==> config.mk <==
export PLATFORM = ihp-sg13g2
export DESIGN_NAME = flatten_streamer
export DESIGN_NICKNAME = d
export VERILOG_FILES = /design/src/rtl/flatten_streamer.sv
export SDC_FILE = /design/constraint.sdc
export NUM_CORES = 1
export LEC_CHECK = 0
export BUFFER_PORTS_ARGS = -buffer_cell sg13g2_buf_1
export CAP_MARGIN = 0
export CORE_ASPECT_RATIO = 1.25
export CORE_MARGIN = 24
export CORE_UTILIZATION = 50
export DETAILED_ROUTE_END_ITERATION = 10
export PLACE_DENSITY = 0.81
export SLEW_MARGIN = 25
export SYNTH_ARGS = -nofsm -noshare
export SYNTH_HDL_FRONTEND = slang
export SYNTH_SLANG_ARGS = --single-unit
==> constraint.sdc <==
create_clock -name clk -period 3.1 [get_ports clk]
set_clock_uncertainty 0.05 [all_clocks]
set_input_delay 0.465 -clock clk [delete_from_list [all_inputs] [get_ports clk]]
set_output_delay 0.465 -clock clk [all_outputs]
set_load 0.005 [all_outputs]
==> src/rtl/flatten_streamer.sv <==
// flatten_streamer: reads NUM_WORDS layer-1 words in flatten (row-major)
// order and streams them out through a small credit-controlled FIFO,
// tracking the running unsigned maximum of the streamed words.
//
// state  | meaning
// IDLE   | waiting for start; max_val holds the last run's result
// READ   | issuing reads 0..NUM_WORDS-1 while FIFO credits allow
// DRAIN  | all reads issued; emptying FIFO until the last beat
// FINISH | one-cycle done pulse, then back to IDLE
module flatten_streamer #(
  parameter int         NUM_WORDS  = 1024,
  parameter int         FIFO_DEPTH = 4,
  parameter logic [2:0] L1_SEL     = 3'b011
) (
  input  logic        clk,
  input  logic        reset,
  input  logic        start,
  output logic        busy,
  output logic        crd,
  output logic [11:0] caddr_rd,
  output logic [2:0]  csel,
  input  logic [19:0] cdata_rd,
  output logic        m_valid,
  input  logic        m_ready,
  output logic [19:0] m_data,
  output logic        m_last,
  output logic        done,
  output logic [19:0] max_val
);

  localparam int AW = $clog2(NUM_WORDS + 1);
  localparam int PW = $clog2(FIFO_DEPTH);
  localparam int CW = PW + 1;
  localparam logic [AW-1:0] LAST_IDX = AW'(NUM_WORDS - 1);
  localparam logic [CW:0]   DEPTH_V  = (CW+1)'(FIFO_DEPTH);

  typedef enum logic [1:0] {IDLE, READ, DRAIN, FINISH} state_t;
  state_t state_q, state_d;

  logic [AW-1:0] addr_q;
  logic [AW-1:0] beat_q;
  logic          inflight_q;
  logic [19:0]   fifo_mem [FIFO_DEPTH];
  logic [PW-1:0] wr_ptr_q;
  logic [PW-1:0] rd_ptr_q;
  logic [CW-1:0] cnt_q;
  logic [19:0]   max_q;
  logic          start_ok;
  logic          credit_ok;
  logic          push;
  logic          pop;

  assign start_ok  = (state_q == IDLE) && start;
  // Count the read in flight against the FIFO so its data always has a slot.
  assign credit_ok = ({1'b0, cnt_q} + {{CW{1'b0}}, inflight_q}) < DEPTH_V;
  assign push      = inflight_q;
  assign pop       = m_valid && m_ready;

  assign caddr_rd = 12'(addr_q);
  assign csel     = crd ? L1_SEL : 3'b000;
  assign m_valid  = (cnt_q != '0);
  assign m_data   = fifo_mem[rd_ptr_q];
  // Last flag comes from the beat count so it follows the consumer side.
  assign m_last   = m_valid && (beat_q == LAST_IDX);
  assign max_val  = max_q;

  // State register.
  always_ff @(posedge clk or posedge reset) begin
    if (reset) state_q <= IDLE;
    else       state_q <= state_d;
  end

  // Next-state decode plus read strobe, busy and done.
  always_comb begin
    state_d = state_q;
    crd     = 1'b0;
    done    = 1'b0;
    busy    = (state_q != IDLE);
    case (state_q)
      IDLE:   if (start) state_d = READ;
      READ: begin
        if (credit_ok) begin
          crd = 1'b1;
          if (addr_q == LAST_IDX) state_d = DRAIN;
        end
      end
      DRAIN:  if (pop && m_last) state_d = FINISH;
      FINISH: begin
        done    = 1'b1;
        state_d = IDLE;
      end
      default: state_d = IDLE;
    endcase
  end

  // Address and beat counters, cleared when a run is accepted.
  always_ff @(posedge clk or posedge reset) begin
    if (reset) begin
      addr_q <= '0;
      beat_q <= '0;
    end else if (start_ok) begin
      addr_q <= '0;
      beat_q <= '0;
    end else begin
      if (crd) addr_q <= addr_q + AW'(1);
      if (pop) beat_q <= beat_q + AW'(1);
    end
  end

  // One-cycle read latency tracker; cleared by reset so stale data is dropped.
  always_ff @(posedge clk or posedge reset) begin
    if (reset) inflight_q <= 1'b0;
    else       inflight_q <= crd;
  end

  // Output FIFO: returned read data is pushed on the edge it is sampled.
  always_ff @(posedge clk or posedge reset) begin
    if (reset) begin
      for (int i = 0; i < FIFO_DEPTH; i++) fifo_mem[i] <= '0;
      wr_ptr_q <= '0;
      rd_ptr_q <= '0;
      cnt_q    <= '0;
    end else begin
      if (push) begin
        fifo_mem[wr_ptr_q] <= cdata_rd;
        wr_ptr_q           <= wr_ptr_q + PW'(1);
      end
      if (pop) rd_ptr_q <= rd_ptr_q + PW'(1);
      case ({push, pop})
        2'b10:   cnt_q <= cnt_q + CW'(1);
        2'b01:   cnt_q <= cnt_q - CW'(1);
        default: cnt_q <= cnt_q;
      endcase
    end
  end

  // Running unsigned maximum of transferred beats.
  always_ff @(posedge clk or posedge reset) begin
    if (reset)                     max_q <= '0;
    else if (start_ok)             max_q <= '0;
    else if (pop && m_data > max_q) max_q <= m_data;
  end

endmodule

# Word-level counts from Yosys, hierarchy flattened
# Cells that the tools add are included.
# Widths: inputs -> output; s select.
totals:
  reg_bits: 132
  latch_bits: 0
  mem_bits_rw: 0
  mem_bits_ro: 0
  in_bits: 24
  output_inout_bits: 60
  wordCells: 73
  mem_count: 0
classes:
  addsub: 7
  n_mul: 0
  div: 0
  order_cmp: 5
  n_eq_ne: 11
  n_shift: 0
  muxes: 22
  bitwise: 2
  reduce_logical: 14
op_table:
  columns: ["op", "count"]
  rows:
  - ["$mux 20", 5]
  - ["$bwmux 80", 1]
  - ["$mux 11", 4]
  - ["$bmux 20 s2", 1]
  - ["$demux 20 s2", 1]
  - ["$add 11x1->11 const B", 2]
  - ["$eq 11x10->1 const B", 2]
  - ["$gt 20x20->1", 1]
  - ["$mux 2", 5]
  - ["$reduce_bool 2->1", 5]
  - ["$ne 2x2->1 const B", 4]
  - ["$pmux 2 s4", 1]
  - ["$eq 2x2->1 const B", 3]
  - ["$ge 3x3->1 const B", 2]
  - ["$logic_and 1x1->1", 6]
  - ["$not 2->3", 2]
  - ["$pmux 3 s2", 1]
  - ["$add 2x1->2 const B", 2]
  - ["$add 3x1->4", 1]
  - ["$eq 2x1->1 const B", 2]
  - ["$lt 4x3->1 const B", 1]
  - ["$reduce_and 4->1", 1]
  - ["$add 3x1->3 const B", 1]
  - ["$lt 3x1->1 const B", 1]
  - ["other kinds (4)", 6]

# Logic depth before layout (Yosys ltp)
# Gate-level depths: netlist of the first run.
logic_depth:
  ltp_word: 8
  depth_mapped: 12
  depth_no_buf: 8

# Least setup slack after synthesis of the first run
# Ideal clock, no wire load.
synth_timing:
  kind: "register -> register"
  startpoint: "reg rd_ptr_q[1]"
  endpoint: "reg max_q[10], in the netlist max_val[10]"
  setup_ns: 0.122
  arrival_time_ns: 1.610
  t_required_ns: 2.928
  path_slack_ns: 1.318
  stages_incl_launch_ff: 13
  path_buffers: 4
  period_less_slack_ns: 1.782
  cell_sequence: "dfrbpq_1 > buf_16 > buf_16 > mux4_1 > xnor2_1 > nand4_1 > or3_1 > o21ai_1 > a21oi_2 > nor2_2 > buf_8 > buf_16 > mux2_1"
synth_between:
  elab_chain_cells: 7
  word_cells_on_any_way: 9
  cone_classes: "order compare: 1; mux: 5; bitwise: 1; reduce/logical: 2"
synth_lines:
  columns: ["element", "line_no", "text"]
  rows:
  - ["start, declared", "45", "logic [PW-1:0] rd_ptr_q;"]
  - ["start signal, assigned", "128", "if (pop) rd_ptr_q <= rd_ptr_q + PW'(1);"]
  - ["$not 2->3 (not written as such) (*)", "62", "assign m_data = fifo_mem[rd_ptr_q];"]
  - ["$bmux 20 s2 (*)", "62", null]
  - ["$mux 20 (not written as such) (*) (2 in a row)", "62", null]
  - ["via m_data[10]", "25", "output logic [19:0] m_data,"]
  - ["$gt 20x20->1", "141", "else if (pop && m_data > max_q) max_q <= m_data;"]
  - ["$logic_and 1x1->1", "141", null]
  - ["$reduce_bool 2->1 (no line)", null, null]
  - ["end signal, assigned", "141", null]
  - ["end, declared", "47", "logic [19:0] max_q;"]
# The timed path passes the listed nets; every way through them passes the cells marked *. The select of a mux whose other input is x is not followed.
# A chain may end at the register's enable or synchronous reset.

# Worst setup path in the final report of the first run
layout_timing:
  startpoint: "reg rd_ptr_q[1]"
  endpoint: "reg max_q[2], in the netlist max_val[2]"
layout_between:
  elab_chain_cells: 7
  word_cells_on_any_way: 9
  cone_classes: "order compare: 1; mux: 5; bitwise: 1; reduce/logical: 2"
layout_lines:
  columns: ["element", "line_no"]
  rows:
  - ["$not 2->3 (not written as such) (*)", "62"]
  - ["$bmux 20 s2 (*)", "62"]
  - ["$mux 20 (not written as such) (*) (2 in a row)", "62"]
  - ["$gt 20x20->1", "141"]
  - ["$logic_and 1x1->1", "141"]
  - ["$reduce_bool 2->1 (no line)", null]
# Every way passes the cells marked *; elsewhere a longest branch is shown, timed or not. The select of a mux whose other input is x is not followed.

==> results.sh, run 1 <==
export IMPL_place_congestion=0.502
export IMPL_routed_via_density=6.44
export IMPL_tns_ps=0
export IMPL_min_path_type="reg -> reg"
export IMPL_finish_instance_area_um2=14000
export IMPL_area_delta_synth_final_pct=17.3
export IMPL_drive_gt1_share_pct=7.68
export IMPL_slew_headroom_pct=68.4
export IMPL_fp_dieW_um=186
export IMPL_postCtsSetupRepairBufs=0
export IMPL_path_clk_slew_ps=20
export IMPL_fin_crit_ps=2390
export IMPL_rsz0062_at_grt="no"
export IMPL_ant_nets=0
export IMPL_clkPwrFrac_pct=24.4
export IMPL_initial_core_util_pct=51.9
export IMPL_violations="fanout limit"
export IMPL_worstSkewPairLatency_ps=370
export IMPL_synthCells=539
export IMPL_pwr_share_comb_pct=32.4
export IMPL_p_sw_mw=2.30
export IMPL_drt_first_iter_violations=215
export IMPL_finalHoldViolCount=0
export IMPL_route_detailed_drc=0
export IMPL_fin_util_pct=60.9
export IMPL_cts_sinks=132
export IMPL_grt_max_degree=17
export IMPL_cap_violations=0
export IMPL_peakVddDrop_v=0.00535
export IMPL_num_nets_final=712
export IMPL_grt_pass1_wl_um=34200
export IMPL_hold_buffers=0
export IMPL_ios=84
export IMPL_synth_top_area_share_pct=54.3
export IMPL_crit_arrival_ps=2580
export IMPL_min_from="fifo_mem[78]$_DFFE_PP0P_"
export IMPL_totalPowerFinal_mw=8.82
export IMPL_synth_seq_cells=132
export IMPL_yosys_top_cells_area="dfrbpq_1, mux2_1, mux4_1, xnor2_1, nor2_1"
export IMPL_slew_violations=0
export IMPL_htreeDepth=5
export IMPL_dpl_hpwl_um=16800
export IMPL_track_usage_pct=7.42
export IMPL_start_kind="register"
export IMPL_nFillCells=1046
export IMPL_netlist_area_um2=11900
export IMPL_numPortBuffers=81
export IMPL_taps=0
export IMPL_overflow=0
export IMPL_p_int_mw=6.52
export IMPL_setup_viol=0
export IMPL_cts_root_buf="buf_8"
export IMPL_fmax_mhz=419
export IMPL_yosysTopAreaCell="dfrbpq_1"
export IMPL_finalWirelength_um=22200
export IMPL_synthFlopType="dfrbpq_1"
export IMPL_drt_pass1_iter_count=4
export IMPL_antenna_found_initial=0
export IMPL_cts_tree="done"
export IMPL_ys_types=32
export IMPL_cts_buffers=49
export IMPL_routed_wire_length_per_instance_um=32.1
export IMPL_antenna_cells=0
export IMPL_drv_fanout=1
export IMPL_grt_pass1_vias=4807
export IMPL_vias=4443
export IMPL_die_y_um=220
export IMPL_dieArea_um2=41000
export IMPL_ctsResizeCount=0
export IMPL_pre_cts_slack_ps=748
export IMPL_powerDensity_nw_per_um2=632
export IMPL_num_rows=44
export IMPL_setup_ws_ps=713
export IMPL_ys_warnings_count=1
export IMPL_regToRegStartpoint="rd_ptr_q[1]$_DFFE_PP0P_"
export IMPL_setup_worst_path_end_class="register"
export IMPL_critical_path_max_fanout=8
export IMPL_core_area_um2=22900
export IMPL_critical_path_class="reg -> reg"
export IMPL_placed_area_um2=12400
export IMPL_critical_path_startpoint="rd_ptr_q[1]$_DFFE_PP0P_"
export IMPL_status="finished, violations left"
export IMPL_syn_area_per_cell_um2=22.1
export IMPL_min_period_over_period_pct=77.0
export IMPL_crit_required_ps=3290
export IMPL_cts_buffer_depth=3
export IMPL_switching_share_pct=26.1
export IMPL_synth_yosys_seq_area_share_pct=54.3
export IMPL_p_leak_nw=681
export IMPL_tightest_slew_ps=793
export IMPL_seq_power_share_pct=43.3
metrics by stage:
| stage | hold slack (ps) | std cells |
|---|---|---|
| after floorplan | 231 | 540 |
| after global placement | 242 | 637 |
| after detailed placement | 259 | 637 |
| after CTS | 263 | 690 |
| after global routing | 257 | 690 |
| final | 265 | 690 |
sequential cells by signal, summed over array words and instances, names as in the netlist:
| signal | cells |
|---|---|
| addr_q | 11 |
| wr_ptr_q | 2 |
| max_val | 20 |
| beat_q | 11 |
| cnt_q | 3 |
| state_q | 2 |
| inflight_q | 1 |
| rd_ptr_q | 2 |
| fifo_mem | 80 |
layout by cell type, fill, tap and decap left out, types with 2 or more instances in the layout:
cell type / count
dfrbpq_1: 132
buf_1: 126
mux2_1: 100
nor2_1: 52
buf_8: 33
and2_1: 29
xnor2_1: 29
inv_1: 28
mux4_1: 20
nand2_1: 18
o21ai_1: 16
buf_16: 16
xor2_1: 15
nand4_1: 11
nand3_1: 9
a21oi_1: 9
nor2b_1: 7
nor3_1: 6
a21o_1: 5
nand2b_1: 5
nor4_1: 4
a22oi_1: 4
or2_1: 3
and3_1: 3
a221oi_1: 2
tielo: 2
cells by family (layout without fill, tap and decap cells):
logic type      count (synthesis)  in the layout  share of synthesized area (%)
simple gates                  151            151                           10.9
flops                         132            132                           54.3
compound gates                 37             37                           3.17
mux                           120            120                           21.7
buf+inv                        54            204                           4.45
other cells                     1              2                         0.0610
xor+xnor                       44             44                           5.37
final timing paths:
path	to	slack, ps	depth (start not counted)
min in group asynchronous	fifo_mem[0]$_DFFE_PP0P_	400	2
setup / recovery	max_val[2]$_DFFE_PP0P_	710	10
hold / removal	fifo_mem[78]$_DFFE_PP0P_	260	1
setup reg to reg	max_val[2]$_DFFE_PP0P_	710	10
hold reg to reg	fifo_mem[78]$_DFFE_PP0P_	260	1
max in group asynchronous	fifo_mem[10]$_DFFE_PP0P_	1830	5
synthesized netlist by cell type, types with 2 or more instances:
| cell type | count |
|---|---|
| xor2_1 | 15 |
| nor3_1 | 6 |
| xnor2_1 | 29 |
| nor4_1 | 4 |
| inv_1 | 24 |
| a22oi_1 | 4 |
| nand4_1 | 11 |
| dfrbpq_1 | 132 |
| mux4_1 | 20 |
| nor2b_1 | 7 |
| a221oi_1 | 2 |
| or2_1 | 3 |
| buf_16 | 3 |
| and3_1 | 3 |
| nor2_1 | 52 |
| a21oi_1 | 9 |
| o21ai_1 | 16 |
| nand2_1 | 18 |
| a21o_1 | 5 |
| nand2b_1 | 5 |
| nand3_1 | 9 |
| mux2_1 | 100 |
| and2_1 | 29 |
| buf_8 | 4 |
| buf_1 | 22 |
power groups by stage:
| stage | Combinational (mW) | Clock [mW] | Sequential, mW |
|---|---|---|---|
| finish | 2.86 | 2.15 | 3.82 |
| global route | 3.12 | 2.26 | 3.89 |
| detailed placement | 2.86 | 0 | 3.83 |
| floorplan | 2.27 | 0 | 3.71 |
| CTS | 2.89 | 2.17 | 3.83 |
| global placement | 2.76 | 0 | 3.80 |
metal layers:
metal	part of all wire (%)	up-vias	track usage, %	wire length (um)
Metal1	-	2295	-	-
Metal2	53	2015	18.9	11800
Metal3	42	133	11.1	9390
Metal4	4.3	0	0.597	953
Metal5	0	-	0	0
worst max-delay path, cell delays in order (launching register included):
cell      delay, ps
dfrbpq_1        350
buf_4           260
mux4_1          360
xnor2_1         130
nand3_1         180
or3_1           190
o21ai_1         110
a21oi_2          50
nor2_2          130
buf_1           250
mux2_1          210
layout make-up:
class                      count  area, um^2  area share (%)
clock buffer                  49        1500            10.8
clock inverter                 4        21.8           0.156
inverter                      24         131           0.936
multi-input combinational    352        4900            35.1
sequential                   132        6470            46.3
tie                            2        14.5           0.104
timing repair buffer         127         929            6.65
Power figures use the tool's default switching activity.
==> run 2: changes to the inputs <==
==> constraint.sdc (replaced) <==
create_clock -name clk -period 2 [get_ports clk]
set_clock_uncertainty 0.05 [all_clocks]
set_input_delay 0.3 -clock clk [delete_from_list [all_inputs] [get_ports clk]]
set_output_delay 0.3 -clock clk [all_outputs]
set_load 0.005 [all_outputs]
==> run 2 against run 1 <==
Against the previous run:
- the run still ends with fanout limit unresolved
- largest power group unchanged
- highest routed layer unchanged
- first-iteration DRC count increased by 31%
- combinational power rose by 68%
- die area unchanged
- critical endpoint is now max_val[14]$_DFFE_PP0P_
- final cell count increased by 3.8%
==> results.sh, run 2 (same netlist as run 1, synthesis figures left out) <==
export IMPL_status="finished, violations left"
export IMPL_violations="fanout limit"
export IMPL_finalWirelength_um=23300
export IMPL_antenna_cells=0
export IMPL_crit_required_ps=2200
export IMPL_worstSkewPairLatency_ps=370
export IMPL_fmax_mhz=516
export IMPL_setup_viol=0
export IMPL_drt_first_iter_violations=281
export IMPL_critical_path_class="reg -> reg"
export IMPL_grt_pass1_vias=4831
export IMPL_grt_max_degree=17
export IMPL_final_common_cell="buf_1"
export IMPL_cts_sinks=132
export IMPL_crit_path_cell_trace="buf_8, mux4_1, xnor2_1, nand4_1, buf_1, nor4_2, o21ai_1, a21oi_2, nor2_2, buf_4, mux2_1"
export IMPL_slowest_delay_ps=310
export IMPL_drt_pass1_iter_count=4
export IMPL_antenna_found_initial=0
export IMPL_hold_buffers=0
export IMPL_pre_cts_slack_ps=2.80
export IMPL_p_leak_nw=668
export IMPL_num_nets_final=738
export IMPL_drive_gt1_share_pct=9.92
export IMPL_whs_ps=112
export IMPL_path_clk_slew_ps=20
export IMPL_largest_reg_flops=80
export IMPL_holdPathStages=2
export IMPL_peakVddDrop_v=0.0104
export IMPL_vias=4662
export IMPL_setup_worst_path_end_class="register"
export IMPL_core_area_um2=22900
export IMPL_cap_violations=0
export IMPL_critical_path_max_fanout=8
export IMPL_grt_pass1_wl_um=35500
export IMPL_r2r_cells=11
export IMPL_ios=84
export IMPL_dpl_hpwl_um=16900
export IMPL_place_congestion=0.502
export IMPL_cts_tree="done"
export IMPL_routed_wire_length_per_instance_um=32.5
export IMPL_cts_root_buf="buf_8"
export IMPL_die_y_um=220
export IMPL_cts_buffer_depth=3
export IMPL_top_register="fifo_mem"
export IMPL_final_cell_mix="buf_1, dfrbpq_1, mux2_1"
export IMPL_setup_ws_ps=62.3
export IMPL_slowest_stage="mux4_1"
export IMPL_taps=0
export IMPL_fp_dieW_um=186
export IMPL_routed_via_density=6.51
export IMPL_start_kind="register"
export IMPL_initial_core_util_pct=51.9
export IMPL_slew_violations=0
export IMPL_area_delta_synth_final_pct=20.0
export IMPL_numPortBuffers=81
export IMPL_ant_nets=0
export IMPL_track_usage_pct=7.68
export IMPL_powerDensity_nw_per_um2=985
export IMPL_num_rows=44
export IMPL_cts_buffers=49
export IMPL_crit_arrival_ps=2130
export IMPL_min_period_over_period_pct=96.9
export IMPL_slew_headroom_pct=78.3
export IMPL_dieArea_um2=41000
export IMPL_finalHoldViolCount=0
export IMPL_tightest_slew_ps=544
export IMPL_fin_crit_ps=1940
export IMPL_drv_fanout=1
export IMPL_htreeDepth=5
export IMPL_min_path_type="in -> reg"
export IMPL_overflow=0
export IMPL_route_detailed_drc=0
## run 2: changes by cell type in the layout (fill, tap and decap cells not counted), moves of 4 or more
cell and delta:
buf_1 +11, buf_2 +7, buf_4 +4, buf_8 +4
## run 2: layout make-up
cell class | instances | area, um^2
fillers | 1017 | 8640
flip-flops and latches | 132 | 6470
multi-input cells | 352 | 4910
clock buffers | 49 | 1500
repair buffers | 153 | 1220
inverters | 24 | 132
clock inverters | 4 | 21.8
tie cells | 2 | 14.5
## run 2: path summary, 6_finish.rpt
| kind | from | endpoint | slack, ps |
|---|---|---|---|
| min in group asynchronous | reset | max_val[13]$_DFFE_PP0P_ | 260 |
| worst min register to register | wr_ptr_q[0]$_DFFE_PP0P_ | wr_ptr_q[0]$_DFFE_PP0P_ | 260 |
| worst max register to register | rd_ptr_q[1]$_DFFE_PP0P_ | max_val[14]$_DFFE_PP0P_ | 60 |
| worst min-delay path | cdata_rd[13] | fifo_mem[73]$_DFFE_PP0P_ | 110 |
| max in group asynchronous | reset | fifo_mem[8]$_DFFE_PP0P_ | 1200 |
| worst max-delay path | rd_ptr_q[1]$_DFFE_PP0P_ | max_val[14]$_DFFE_PP0P_ | 60 |
## run 2: repair_timing
action / 4_1_cts / 5_1_grt
setup buffers: 0 / 16
endpoints found under the setup margin: 16 / 16
pin swaps: 0 / 3
resized for setup: 2 / 4
endpoints found under the hold margin: 0 / 0
## run 2: worst max-delay path, delay by kind of cell, from the launching register on
kind            cells  cell delay, ps
mux                 2             460
buf+inv             3             380
simple gates        3             360
flops               1             240
compound gates      2             200
xor+xnor            1             110
## run 2: per-layer routing
metal	GRT usage, %	vias up	routed length, um	share of wire (%)
Metal4	0.228	0	766	3.3
Metal1	-	2345	-	-
Metal3	11.1	128	9370	40
Metal2	20.4	2189	13100	56
Metal5	0	-	0	0
## run 2: per-stage QoR
step                      total power [mW]  cells  instance area, um^2  setup TNS [ps]  utilization, %
after floorplan                       9.25    540                11900               0               -
after global placement                10.3    647                12600               0            54.9
after detailed placement              10.5    647                12600               0            54.9
after CTS                             13.9    700                14100               0            61.7
after global routing                  14.7    716                14300           -63.2            62.3
final                                 14.1    716                14300               0            62.3
## run 2: power by group
group          internal, mW  total [mW]  switching, mW
sequential             5.33        5.93          0.602
clock                  2.37        3.33          0.958
combinational          2.63        4.80           2.17
==> run 3: changes to the inputs <==
--- a/config.mk
+++ b/config.mk
@@ -5,14 +5,16 @@
 export SDC_FILE = /design/constraint.sdc
 export NUM_CORES = 1
 export LEC_CHECK = 0
-export BUFFER_PORTS_ARGS = -buffer_cell sg13g2_buf_1
 export CAP_MARGIN = 0
 export CORE_ASPECT_RATIO = 1.25
 export CORE_MARGIN = 24
 export CORE_UTILIZATION = 50
 export DETAILED_ROUTE_END_ITERATION = 10
-export PLACE_DENSITY = 0.81
+export DONT_BUFFER_PORTS = 1
+export GPL_TIMING_DRIVEN = 0
+export PLACE_DENSITY = 0.77
 export SLEW_MARGIN = 25
 export SYNTH_ARGS = -nofsm -noshare
 export SYNTH_HDL_FRONTEND = slang
 export SYNTH_SLANG_ARGS = --single-unit
+export TNS_END_PERCENT = 50
==> run 3 against run 2 <==
Against the previous run:
- via count rose by 0.51%
- wire length up 6.1%
- final cell count shrank 5.7%
- largest cell class unchanged
- the run ends with fanout limit, setup timing unresolved
- sequential share of layout area down 0.48 points
- combinational power about the same
- die area did not move
- maximum frequency is 8.6% lower
- register-to-register slack worse by 180 ps
- global-route usage rose by 0.31 points
- largest power group unchanged
- sequential power about the same
- hold slack got worse by 91 ps
==> results.sh, run 3 (same netlist as run 1, synthesis figures left out) <==
export IMPL_status="finished, violations left"
export IMPL_violations="fanout limit, setup timing"
export IMPL_drt_pass1_iter_count=4
export IMPL_num_nets_final=697
export IMPL_die_y_um=220
export IMPL_dpl_hpwl_um=17700
export IMPL_fp_dieW_um=186
export IMPL_grt_max_degree=17
export IMPL_largest_reg_flops=80
export IMPL_fin_crit_ps=2120
export IMPL_drt_first_iter_violations=244
export IMPL_cts_buffers=49
export IMPL_slowest_delay_ps=350
export IMPL_worstSkewPairLatency_ps=370
export IMPL_finalWirelength_um=24700
export IMPL_area_delta_synth_final_pct=21.3
export IMPL_route_detailed_drc=0
export IMPL_min_path_type="in -> reg"
export IMPL_whs_ps=20.9
export IMPL_grt_pass1_vias=4623
export IMPL_overflow=0
export IMPL_finalHoldViolCount=0
export IMPL_routed_via_density=6.94
export IMPL_numPortBuffers=0
export IMPL_p_leak_nw=669
export IMPL_powerDensity_nw_per_um2=977
export IMPL_fmax_mhz=472
export IMPL_crit_path_cell_trace="buf_16, buf_2, mux4_1, xnor2_1, nand4_1, buf_2, buf_1, nor2_2, a22oi_1, a21oi_2, nor2_2, buf_8, buf_16, buf_16, buf_16, mux2_1"
export IMPL_nFillCells=1013
export IMPL_slew_headroom_pct=80.4
export IMPL_slowest_stage="mux4_1"
export IMPL_antenna_found_initial=0
export IMPL_ant_nets=0
export IMPL_vias=4686
export IMPL_critical_path_max_fanout=8
export IMPL_crit_top_cell="buf_16"
export IMPL_finish_instance_area_um2=14400
export IMPL_min_period_over_period_pct=106
export IMPL_tns_ps=-1530
export IMPL_critical_path_class="reg -> reg"
export IMPL_final_common_cell="dfrbpq_1"
export IMPL_cts_buffer_depth=3
export IMPL_totalPowerFinal_mw=14.1
export IMPL_start_kind="register"
export IMPL_tightest_slew_ps=492
export IMPL_track_usage_pct=7.99
export IMPL_crit_family="buffers and inverters"
export IMPL_path_clk_slew_ps=30
export IMPL_final_cells=675
export IMPL_crit_required_ps=2190
export IMPL_core_area_um2=22900
export IMPL_drive_gt1_share_pct=11.0
export IMPL_drv_fanout=1
export IMPL_crit_arrival_ps=2310
export IMPL_setup_ws_ps=-119
export IMPL_cts_root_buf="buf_8"
export IMPL_taps=0
export IMPL_htreeDepth=5
export IMPL_initial_core_util_pct=51.9
export IMPL_cap_violations=0
export IMPL_ios=84
export IMPL_peakVddDrop_v=0.00749
export IMPL_cts_sinks=132
export IMPL_place_congestion=0.517
export IMPL_final_cell_mix="dfrbpq_1, mux2_1, buf_1"
export IMPL_num_rows=44
export IMPL_routed_wire_length_per_instance_um=36.6
export IMPL_path_buf_inv=8
export IMPL_slew_violations=0
export IMPL_grt_pass1_wl_um=36100
export IMPL_antenna_cells=0
export IMPL_setup_worst_path_end_class="register"
export IMPL_rsz0062_at_grt="yes"
export IMPL_placed_area_um2=12200
export IMPL_top_register="fifo_mem"
export IMPL_dp_cells=586
export IMPL_setup_viol=19
export IMPL_cts_tree="done"
export IMPL_dieArea_um2=41000
[run 3: cell type report]
class                           instances  area, um^2  share of cell area (%)
Multi-Input combinational cell        352        4910                    34.0
Clock buffer                           49        1500                    10.4
Inverter                               24         132                   0.918
Buffer                                 29         376                    2.60
Clock inverter                          4        21.8                   0.151
Timing Repair Buffer                   83        1010                    6.98
Sequential cell                       132        6470                    44.8
Tie cell                                2        14.5                   0.101
[run 3: path summary, 6_finish.rpt]
check | from | to | slack (ps) | cells after the start
max | rd_ptr_q[1]$_DFFE_PP0P_ | max_val[5]$_DFFE_PP0P_ | -120 | 16
min | cdata_rd[5] | fifo_mem[5]$_DFFE_PP0P_ | 20 | 1
max reg2reg | rd_ptr_q[1]$_DFFE_PP0P_ | max_val[5]$_DFFE_PP0P_ | -120 | 16
min reg2reg | fifo_mem[3]$_DFFE_PP0P_ | fifo_mem[3]$_DFFE_PP0P_ | 270 | 1
max in group asynchronous | reset | cnt_q[0]$_DFFE_PP0P_ | 1120 | 4
min in group asynchronous | reset | max_val[10]$_DFFE_PP0P_ | 210 | 2
[run 3: report_power, final]
part | switching [mW] | internal, mW | total [mW]
clock network | 0.981 | 2.37 | 3.35
registers | 0.625 | 5.33 | 5.96
logic | 2.07 | 2.72 | 4.79
total | 3.68 | 10.4 | 14.1
[run 3: stage by stage]
step / setup slack (ps) / util (%)
after floorplan: 218 / -
after global placement: -101 / 52.0
after detailed placement: -1050 / 53.4
after CTS: -126 / 61.7
after global routing: -248 / 63.0
final: -119 / 63.0
[run 3: per-layer routing]
layer   track usage, %  share of wire, %  wire (um)
Metal2            20.9                54      13200
Metal3            11.8                42      10300
Metal4           0.174               4.4       1090
Metal5               0              0.19         46
[run 3: repair_timing]
item | 4_1_cts | 5_1_grt
pin swaps | 7 | 8
hold endpoints to repair | 7 | 36
gates resized for setup | 25 | 2
setup buffers | 12 | 4
hold buffers | 5 | 16
setup endpoints to repair | 20 | 19
